`src/rtl/pipe_pkg.sv`:
```
// Shared opcode/funct encodings, the bubble word and small decode helpers
// used by the decode stage and its register file.
package pipe_pkg;

  localparam logic [5:0] OP_RTYPE = 6'b000000;
  localparam logic [5:0] OP_ADDI  = 6'b001000;
  localparam logic [5:0] OP_LW    = 6'b100011;
  localparam logic [5:0] OP_SW    = 6'b101011;

  localparam logic [5:0] FN_ADD = 6'b100000;
  localparam logic [5:0] FN_SUB = 6'b100010;

  localparam logic [31:0] PIPE_NOP = 32'h0000_0000;

  typedef struct packed {
    logic [5:0] opcode;
    logic [4:0] rs;
    logic [4:0] rt;
    logic [4:0] rd;
    logic [4:0] shamt;
    logic [5:0] funct;
  } instr_t;

  function automatic logic is_legal(input instr_t ir);
    logic ok;
    ok = 1'b0;
    case (ir.opcode)
      OP_RTYPE:                 ok = (ir.funct == FN_ADD) || (ir.funct == FN_SUB);
      OP_ADDI, OP_LW, OP_SW:    ok = 1'b1;
      default:                  ok = 1'b0;
    endcase
    return ok;
  endfunction

  // Only R-type and sw consume rt as a source operand.
  function automatic logic reads_rt(input instr_t ir);
    return (ir.opcode == OP_RTYPE) || (ir.opcode == OP_SW);
  endfunction

endpackage

```
`src/rtl/regfile_2r1w.sv`:
```
// 32x32 register file, two asynchronous read ports, one synchronous write port.
// Write-through read bypass is enabled by defining DECODE_BYPASS_EN.
module regfile_2r1w
  import pipe_pkg::*;
(
  input  logic        clock,
  input  logic        reset,
  input  logic [4:0]  rd_addr_1,
  input  logic [4:0]  rd_addr_2,
  output logic [31:0] rd_data_1,
  output logic [31:0] rd_data_2,
  input  logic        wr_en,
  input  logic [4:0]  wr_addr,
  input  logic [31:0] wr_data
);

  logic [31:0] regs [0:31];

  // r0 is never written, so it holds its cleared value of zero forever.
  for (genvar gi = 0; gi < 32; gi++) begin : g_reg
    always_ff @(posedge clock or negedge reset) begin
      if (!reset) begin
        regs[gi] <= 32'h0;
      end else if (wr_en && (wr_addr == 5'(gi)) && (gi != 0)) begin
        regs[gi] <= wr_data;
      end
    end
  end

  logic [31:0] raw_1;
  logic [31:0] raw_2;

  always_comb begin
    raw_1 = (rd_addr_1 == 5'd0) ? 32'h0 : regs[rd_addr_1];
    raw_2 = (rd_addr_2 == 5'd0) ? 32'h0 : regs[rd_addr_2];
  end

`ifdef DECODE_BYPASS_EN
  logic wr_live;
  always_comb begin
    wr_live   = wr_en && (wr_addr != 5'd0);
    rd_data_1 = (wr_live && (wr_addr == rd_addr_1)) ? wr_data : raw_1;
    rd_data_2 = (wr_live && (wr_addr == rd_addr_2)) ? wr_data : raw_2;
  end
`else
  always_comb begin
    rd_data_1 = raw_1;
    rd_data_2 = raw_2;
  end
`endif

endmodule

```
`src/rtl/decode_stage.sv`:
```
// Decode / register-read stage: register file, load-use hazard stall and the
// EX pipeline register. Optional read bypass via DECODE_BYPASS_EN.
module decode_stage
  import pipe_pkg::*;
#(
  parameter logic [31:0] NOP_WORD = PIPE_NOP
) (
  input  logic        clock,
  input  logic        reset,
  input  logic [31:0] if_IR,
  input  logic        if_valid,
  input  logic        wb_en,
  input  logic [4:0]  wb_addr,
  input  logic [31:0] wb_data,
  output logic        stall,
  output logic [31:0] ex_IR,
  output logic [31:0] ex_in_1,
  output logic [31:0] ex_in_2,
  output logic [31:0] ex_immediate,
  output logic        ex_valid
);

  instr_t      id_instr;
  instr_t      ex_instr;
  logic [31:0] rs_val;
  logic [31:0] rt_val;
  logic        id_legal;
  logic        load_use;
  logic        issue;

  assign id_instr = instr_t'(if_IR);
  assign ex_instr = instr_t'(ex_IR);

  regfile_2r1w u_rf (
    .clock     (clock),
    .reset     (reset),
    .rd_addr_1 (id_instr.rs),
    .rd_addr_2 (id_instr.rt),
    .rd_data_1 (rs_val),
    .rd_data_2 (rt_val),
    .wr_en     (wb_en),
    .wr_addr   (wb_addr),
    .wr_data   (wb_data)
  );

  // An illegal instruction becomes a bubble anyway, so it never stalls.
  always_comb begin
    id_legal = is_legal(id_instr);
    load_use = ex_valid && (ex_instr.opcode == OP_LW) && (ex_instr.rt != 5'd0) &&
               ((ex_instr.rt == id_instr.rs) ||
                (reads_rt(id_instr) && (ex_instr.rt == id_instr.rt)));
    stall    = if_valid && id_legal && load_use;
    issue    = if_valid && id_legal && !load_use;
  end

  always_ff @(posedge clock or negedge reset) begin
    if (!reset) begin
      ex_IR        <= NOP_WORD;
      ex_in_1      <= 32'h0;
      ex_in_2      <= 32'h0;
      ex_immediate <= 32'h0;
      ex_valid     <= 1'b0;
    end else if (issue) begin
      ex_IR        <= if_IR;
      ex_in_1      <= rs_val;
      ex_in_2      <= rt_val;
      ex_immediate <= {{16{if_IR[15]}}, if_IR[15:0]};
      ex_valid     <= 1'b1;
    end else begin
      ex_IR        <= NOP_WORD;
      ex_in_1      <= 32'h0;
      ex_in_2      <= 32'h0;
      ex_immediate <= 32'h0;
      ex_valid     <= 1'b0;
    end
  end

endmodule

```
`config.mk`:
```
export PLATFORM = asap7
export DESIGN_NAME = decode_stage
export DESIGN_NICKNAME = d
export VERILOG_FILES = /design/src/rtl/pipe_pkg.sv /design/src/rtl/regfile_2r1w.sv /design/src/rtl/decode_stage.sv
export SDC_FILE = /design/constraint.sdc
export NUM_CORES = 2
export LEC_CHECK = 0
export ABC_AREA = 1
export BUFFER_PORTS_ARGS = -buffer_cell BUFx2_ASAP7_75t_R
export CAP_MARGIN = 20
export CORE_ASPECT_RATIO = 1.2
export CORE_UTILIZATION = 55
export CORNER = TC
export DETAILED_ROUTE_END_ITERATION = 10
export PLACE_DENSITY = 0.74
export SYNTH_ARGS = -nofsm -noshare
export SYNTH_HDL_FRONTEND = slang
export SYNTH_SLANG_ARGS = --single-unit
```
`constraint.sdc`:
```
# times in ps, capacitances in fF
create_clock -name clock -period 295 [get_ports clock]
set_clock_uncertainty 5 [all_clocks]
set_input_delay 44.25 -clock clock [delete_from_list [all_inputs] [get_ports clock]]
set_output_delay 44.25 -clock clock [all_outputs]
set_load 0.5 [all_outputs]
```
# --- After elaboration in Yosys (flattened, before gate mapping) ---
# Index checks and enable logic that the tools add are counted.
op_classes:
  n_reduce_logical: 47
  mux: 14
  n_eq_ne: 39
  n_bitwise: 2
  n_lt_le_gt_ge: 2
ops:
  columns: ["op", "n"]
  rows:
  - ["32-bit binary-select mux with 5-bit select", 2]
  - ["32-bit two-way mux", 10]
  - ["5-bit equality test (second input constant)", 16]
  - ["5-bit by 4-bit equality test with 1-bit output (second input constant)", 8]
  - ["1-bit logical AND", 38]
  - ["6-bit equality test (second input constant)", 5]
  - ["5-bit by 3-bit equality test with 1-bit output (second input constant)", 4]
  - ["6-bit greater-or-equal comparator (second input constant)", 2]
  - ["5-bit NOT with 6-bit output", 2]
  - ["5-bit by 2-bit equality test with 1-bit output (second input constant)", 2]
  - ["5-bit equality test", 2]
  - ["5-bit zero test", 2]
  - ["6-bit by 4-bit equality test with 1-bit output (second input constant)", 1]
  - ["6-bit zero test", 1]
  - ["5-bit by 1-bit equality test with 1-bit output (second input constant)", 1]
  - ["5-bit nonzero test", 1]
  - ["1-bit logical OR", 3]
  - ["3-bit OR reduction", 1]
  - ["1-bit one-hot mux with 2 select lines", 1]
  - ["1-bit zero test", 1]
  - ["1-bit two-way mux", 1]
totals:
  reg_bits: 1121
  out_inout_bits: 130
  inputBits: 73
  word_cells: 140

# --- Logic depth before layout (Yosys ltp) ---
logic_depth:
  word_depth: 8
  ltp_mapped: 10
  depth_no_buf: 8

# --- Modules after synthesis ---
# Synthesis repeated with hierarchy kept, for this count alone.
hier_totals:
  cells_unflattened: 8842
  hier_area_um2: 1128.696
modules_own_cells:
  columns: ["mod", "area_each_um2", "instances", "cells_per_inst"]
  rows:
  - ["regfile_2r1w", 1059.266, 1, 8367]
  - ["decode_stage", 69.430, 1, 475]

# --- Worst setup path after synthesis ---
# No wires, ideal clock.
synth_timing:
  path_type: "register -> register"
  start: "register ex_IR[19]"
  end: "register ex_in_1[0]"
  path_stages_with_launch: 9
  arrival_ps: 245.8
  n_path_buf: 1
  setup_slack_ps: 20.9
  synth_period_minus_slack_ps: 274.1
  setup_time_ps: 23.3
  path_cell_list: "DFFASRHQNx1 XNOR2x2 NOR2x1 NAND3x1 OAI21x1 AOI21x1 INVx4 BUFx12f AOI21x1"
synth_between:
  elab_chain_len: 7
  elab_cells_between_ends: 10
  classes_between: "2 x eq/ne; 1 x mux; 7 x reduce/logical"
synth_lines:
  columns: ["element", "line_no", "source"]
  rows:
  - ["start, declared", "decode_stage.sv:16", "output logic [31:0] ex_IR,"]
  - ["start signal, assigned", "decode_stage.sv:64", "ex_IR <= if_IR;"]
  - ["5-bit equality test", "decode_stage.sv:51", "(reads_rt(id_instr) && (ex_instr.rt == id_instr.rt)));"]
  - ["1-bit logical AND", "decode_stage.sv:51", null]
  - ["1-bit logical OR", "decode_stage.sv:50", "((ex_instr.rt == id_instr.rs) ||"]
  - ["1-bit logical AND *", "decode_stage.sv:49", "load_use = ex_valid && (ex_instr.opcode == OP_LW) && (ex_instr.rt != 5'd0) &&"]
  - ["1-bit zero test *", "decode_stage.sv:53", "issue = if_valid && id_legal && !load_use;"]
  - ["1-bit logical AND *", "decode_stage.sv:53", null]
  - ["32-bit two-way mux *", "decode_stage.sv:63", "end else if (issue) begin"]
  - ["end signal, assigned", "decode_stage.sv:65", "ex_in_1 <= rs_val;"]
  - ["end, declared", "decode_stage.sv:17", "output logic [31:0] ex_in_1,"]
# Every way passes the cells marked *; elsewhere a longest branch is shown, timed or not.
# A chain may end at the register's enable or synchronous reset.

# --- Worst setup path in the final report ---
layout_timing:
  start: "register ex_IR[18]"
  end: "output port stall"
layout_between:
  elab_chain_len: 5
  elab_cells_between_ends: 8
  classes_between: "2 x eq/ne; 6 x reduce/logical"
layout_lines:
  columns: ["element", "line_no", "source"]
  rows:
  - ["5-bit equality test", "decode_stage.sv:51", null]
  - ["1-bit logical AND", "decode_stage.sv:51", null]
  - ["1-bit logical OR", "decode_stage.sv:50", null]
  - ["1-bit logical AND *", "decode_stage.sv:49", null]
  - ["1-bit logical AND *", "decode_stage.sv:52", "stall = if_valid && id_legal && load_use;"]
  - ["end, declared", "decode_stage.sv:15", "output logic stall,"]
# Marks and branches as above.

==> results_tabular.tex <==
\begin{tabular}{lr}
\hline
Metric & Value \\
\hline
\multicolumn{2}{l}{\textbf{Timing}} \\
F\_max & 2560 MHz \\
Worst Setup Slack, final & -95.2 ps \\
Number of setup violations in the final report & 94 \\
Sum of negative setup slack & -2809 ps \\
Share of the clock period used by the worst path after layout & 132\% \\
Post-layout minimum cycle time & slightly below 400 ps \\
Unrepaired setup endpoints after global routing & true \\
Worst rel slew slack & a little under a quarter \\
Final count of pins violating max slew & 0 \\
Worst Max-Slew Pin Slew & 245 ps \\
Final hold vios & 0 \\
\multicolumn{2}{l}{\textbf{Power}} \\
Clock group share of total power & between 20\% and 30\% \\
Cell Pwr Density & 12400 nW/um\^{}2 \\
Part of the total power dissipated in combinational logic & between 20 and 30\% \\
Int Pwr & about 9.7 mW \\
Static leakage & about 790 nW \\
Fraction of power consumed by sequential logic & between 40 and 50\% \\
Total Power & 14.5 mW \\
Peak ir drop on the vdd network & just over 7000 uV \\
Net load switching power & around 4.8 mW \\
Proportion of total power due to net switching & between 30\% and 40\% \\
\multicolumn{2}{l}{\textbf{Floorplanning}} \\
Die area & around 2100 sq um \\
Core region area & around 1900 sq um \\
Placement row count & 175 \\
Effective utilization at floorplan & 55.4\% \\
Y dimension of the die & just under 50 um \\
Die width & $\sim$42 um \\
Num ports & 203 \\
\multicolumn{2}{l}{\textbf{Drt}} \\
\# DRC & 0 \\
Total M3 wirelength after detailed routing & between 15 and 20 mm \\
Detailed-routing wirelength on M2 & 9.24 mm \\
Number of violations reported at the end of detailed-routing iteration 0 & 1794 \\
Detail Route Antenna Nets & 0 \\
Routed wl M4 & a little under 5 mm \\
Routed length per instance & between 3 and 4 um \\
Total via count after detailed routing & about 77000 \\
First-pass iteration count of the detailed router & 4 \\
Post-detailed-routing wire length & about 30 mm \\
Vias per cell & just under 9 \\
\multicolumn{2}{l}{\textbf{Synthesis}} \\
Average footprint of a synthesized cell & 0.146 sq um \\
Ys Warns & 1 \\
Fraction of synthesized cell area taken by the top area cell type & about two fifths \\
Share of the yosys chip area belonging to registers & just under 40\% \\
Number of distinct library cells after synthesis & 31 \\
Instance count of the mapped netlist & about 7100 \\
Number of flip-flops and latches in the synthesized netlist & approximately 1100 \\
Largest area contributor in the netlist & DFFASRHQNx1 \\
Proportion of synthesized flip-flops having asynchronous set or reset & 100\% \\
Synthesized area & roughly 1000 sq um \\
Biggest area contributors in the synthesized netlist & DFFASRHQNx1, AOI211x1, NOR2x1, AO21x1, AND2x2 \\
Flip-flop cell with the highest count after synthesis & DFFASRHQNx1 \\
\multicolumn{2}{l}{\textbf{Clocking}} \\
Clock sinks & 1085 \\
Cell chosen for the clock root & BUFx16f \\
Clock latency on the worst-skew pair & roughly 100 ps \\
Clock tree from TritonCTS & built \\
Clock-pin transition on the worst setup and hold timing paths & 18 ps \\
Clock buffers created by TritonCTS & 60 \\
\# H-tree levels & 2 \\
Worst-case clock buffer depth & 3 \\
\multicolumn{2}{l}{\textbf{Status}} \\
Failing checks & negative setup slack \\
Status & complete, but fails checks \\
\multicolumn{2}{l}{\textbf{Placement}} \\
GPL Wtd Cong & between 0.6 and 0.7 \\
Port Buffer Count & 200 \\
Placement-stage cell area & approximately 1100 sq um \\
Placed wire-length estimate after detailed placement & approximately 20 mm \\
Cell count after placement & between 8000 and 9000 \\
\multicolumn{2}{l}{\textbf{Worst setup path}} \\
Maximum fanout count along the critical path & 3 \\
Kind of end point of the critical path & primary output \\
Crit start category & register \\
Arrival time reported for the critical path endpoint & roughly 340 ps \\
Startpoint-to-endpoint class of the critical path & register to primary output \\
CP Data Required Time & between 200 and 250 ps \\
\multicolumn{2}{l}{\textbf{GRT}} \\
Wire length of the first global-routing pass & roughly 43 mm \\
Largest net degree at the start of global routing & 95 \\
Gr ovfl total & 0 \\
Vias in the first global route & between 60000 and 70000 \\
GRT Resource Usage Total & between 10\% and 20\% \\
\multicolumn{2}{l}{\textbf{Run}} \\
Max cap viols & 0 \\
\multicolumn{2}{l}{\textbf{Finish}} \\
Fraction of final layout cells with drive strength greater than 1 & between 20\% and 30\% \\
Final design area excluding fillers & roughly 1200 sq um \\
Utilization of the core after routing & 62.9\% \\
Final cell count without fillers & 8900 \\
Diodes inserted & 0 \\
Area grow syn2layout & 13.5\% \\
Net count reported at finish & about 8500 \\
\multicolumn{2}{l}{\textbf{Hold path}} \\
Class of the tightest hold or removal check & input pin to register \\
\hline
\end{tabular}
-- sequential cells by signal, indices dropped and copies added (netlist names) --
register,cells
ex_in_2,32
ex_immediate,16
u_rf.regs,992
ex_in_1,32
ex_valid,1
ex_IR,12
-- stage by stage --
stage	hold WS, ps	worst slack [ps]
finish	16.0	-95.2
global route	7.25	-107
CTS	0.775	-107
detailed placement	63.0	-34.4
global placement	62.9	-39.8
floorplan	18.1	20.9
-- worst paths after layout --
check                      cells past startpoint             end  slack, ps           start
max reg2reg                                   10     ex_in_1[31]        -45       ex_IR[16]
min reg2reg                                    2  u_rf.regs[299]         71  u_rf.regs[299]
max in group asynchronous                      6   u_rf.regs[43]        151           reset
max                                            7           stall        -95       ex_IR[18]
min                                            4  u_rf.regs[588]         16     wb_data[12]
min in group asynchronous                      4  u_rf.regs[278]         28           reset
-- critical path: stages (launching register included) --
cell and delay [ps]:
DFFASRHQNx1 71, XNOR2x2 42, NOR2x1 13, NAND3x1 12, OAI21x1 18, BUFx3 21
AND4x2 39, BUFx3 21
-- area by class of cell --
cell class              instances  area [sq um]
flip-flops and latches       1085           411
well taps                     438          12.8
clock buffers                  91          31.4
clock inverters                23          2.57
fillers                      9454           693
inverters                     128          6.34
tie cells                    1087          47.5
repair buffers                944           107
multi-input cells            5104           556
-- layout by cell type (no fill, tap or decap), types with 296 or more instances in the layout --
| master | count |
|---|---|
| BUFx6f | 296 |
| TIEHIx1 | 1085 |
| DFFASRHQNx1 | 1085 |
| NOR2x1 | 1118 |
| AND2x2 | 947 |
| OAI21x1 | 645 |
| AO21x1 | 1013 |
| BUFx2 | 303 |
| AOI211x1 | 893 |
| AOI21x1 | 339 |
-- layer usage --
| layer | up-vias | track usage, % | share of wire [%] |
|---|---|---|---|
| M1 | 25800 | - | - |
| M2 | 43800 | 40.7 | 31 |
| M3 | 6868 | 36.0 | 51 |
| M4 | 491 | 4.77 | 16 |
| M5 | 2 | 2.73 | 2.4 |
| M6 | 0 | 0 | 0.0033 |
| M7 | - | 0 | 0 |
-- what timing repair did --
action,CTS,global route
endpoints found under the setup margin,77,94
cloned,6,1
gates resized for setup,51,31
setup buffers,9,5
hold endpoints to repair,1021,0
pin swaps,8,25
hold buffers,111,0
-- synth_stat cells (3+ instances only) --
library cell / instances
AND2x2: 971
AND3x1: 24
AO21x1: 1013
AOI211x1: 893
AOI21x1: 339
BUFx12f: 6
BUFx2: 597
BUFx3: 114
BUFx4: 17
BUFx4f: 26
BUFx5: 5
BUFx6f: 18
DFFASRHQNx1: 1085
INVx1: 123
INVx2: 4
NAND2x1: 49
NAND3x1: 3
NOR2x1: 1118
OA21x2: 33
OAI21x1: 645
XNOR2x2: 7
XOR2x2: 3
-- kinds of logic (layout without fill, tap and decap cells) --
logic type / Yosys count / in the layout / share of synthesized area [%]
AND/OR/NAND/NOR: 2171 / 2171 / 18.4
buffers and inverters: 911 / 1186 / 6.64
other: 2 / 1087 / 0.00845
XOR/XNOR: 10 / 10 / 0.155
flip-flops: 1085 / 1085 / 39.7
AO/OA/AOI/OAI: 2923 / 2923 / 35.1
-- power groups by stage --
stage | Sequential, mW | Combinational, mW | Clock, mW
3_5_place_dp | 6.30 | 4.14 | 0
6_report | 6.23 | 4.23 | 4.06
5_1_grt | 6.29 | 4.42 | 4.18
3_3_place_gp | 6.28 | 4.08 | 0
2_1_floorplan | 6.13 | 3.57 | 0
4_1_cts | 6.22 | 4.19 | 4.04
Power figures use the tool's default switching activity.
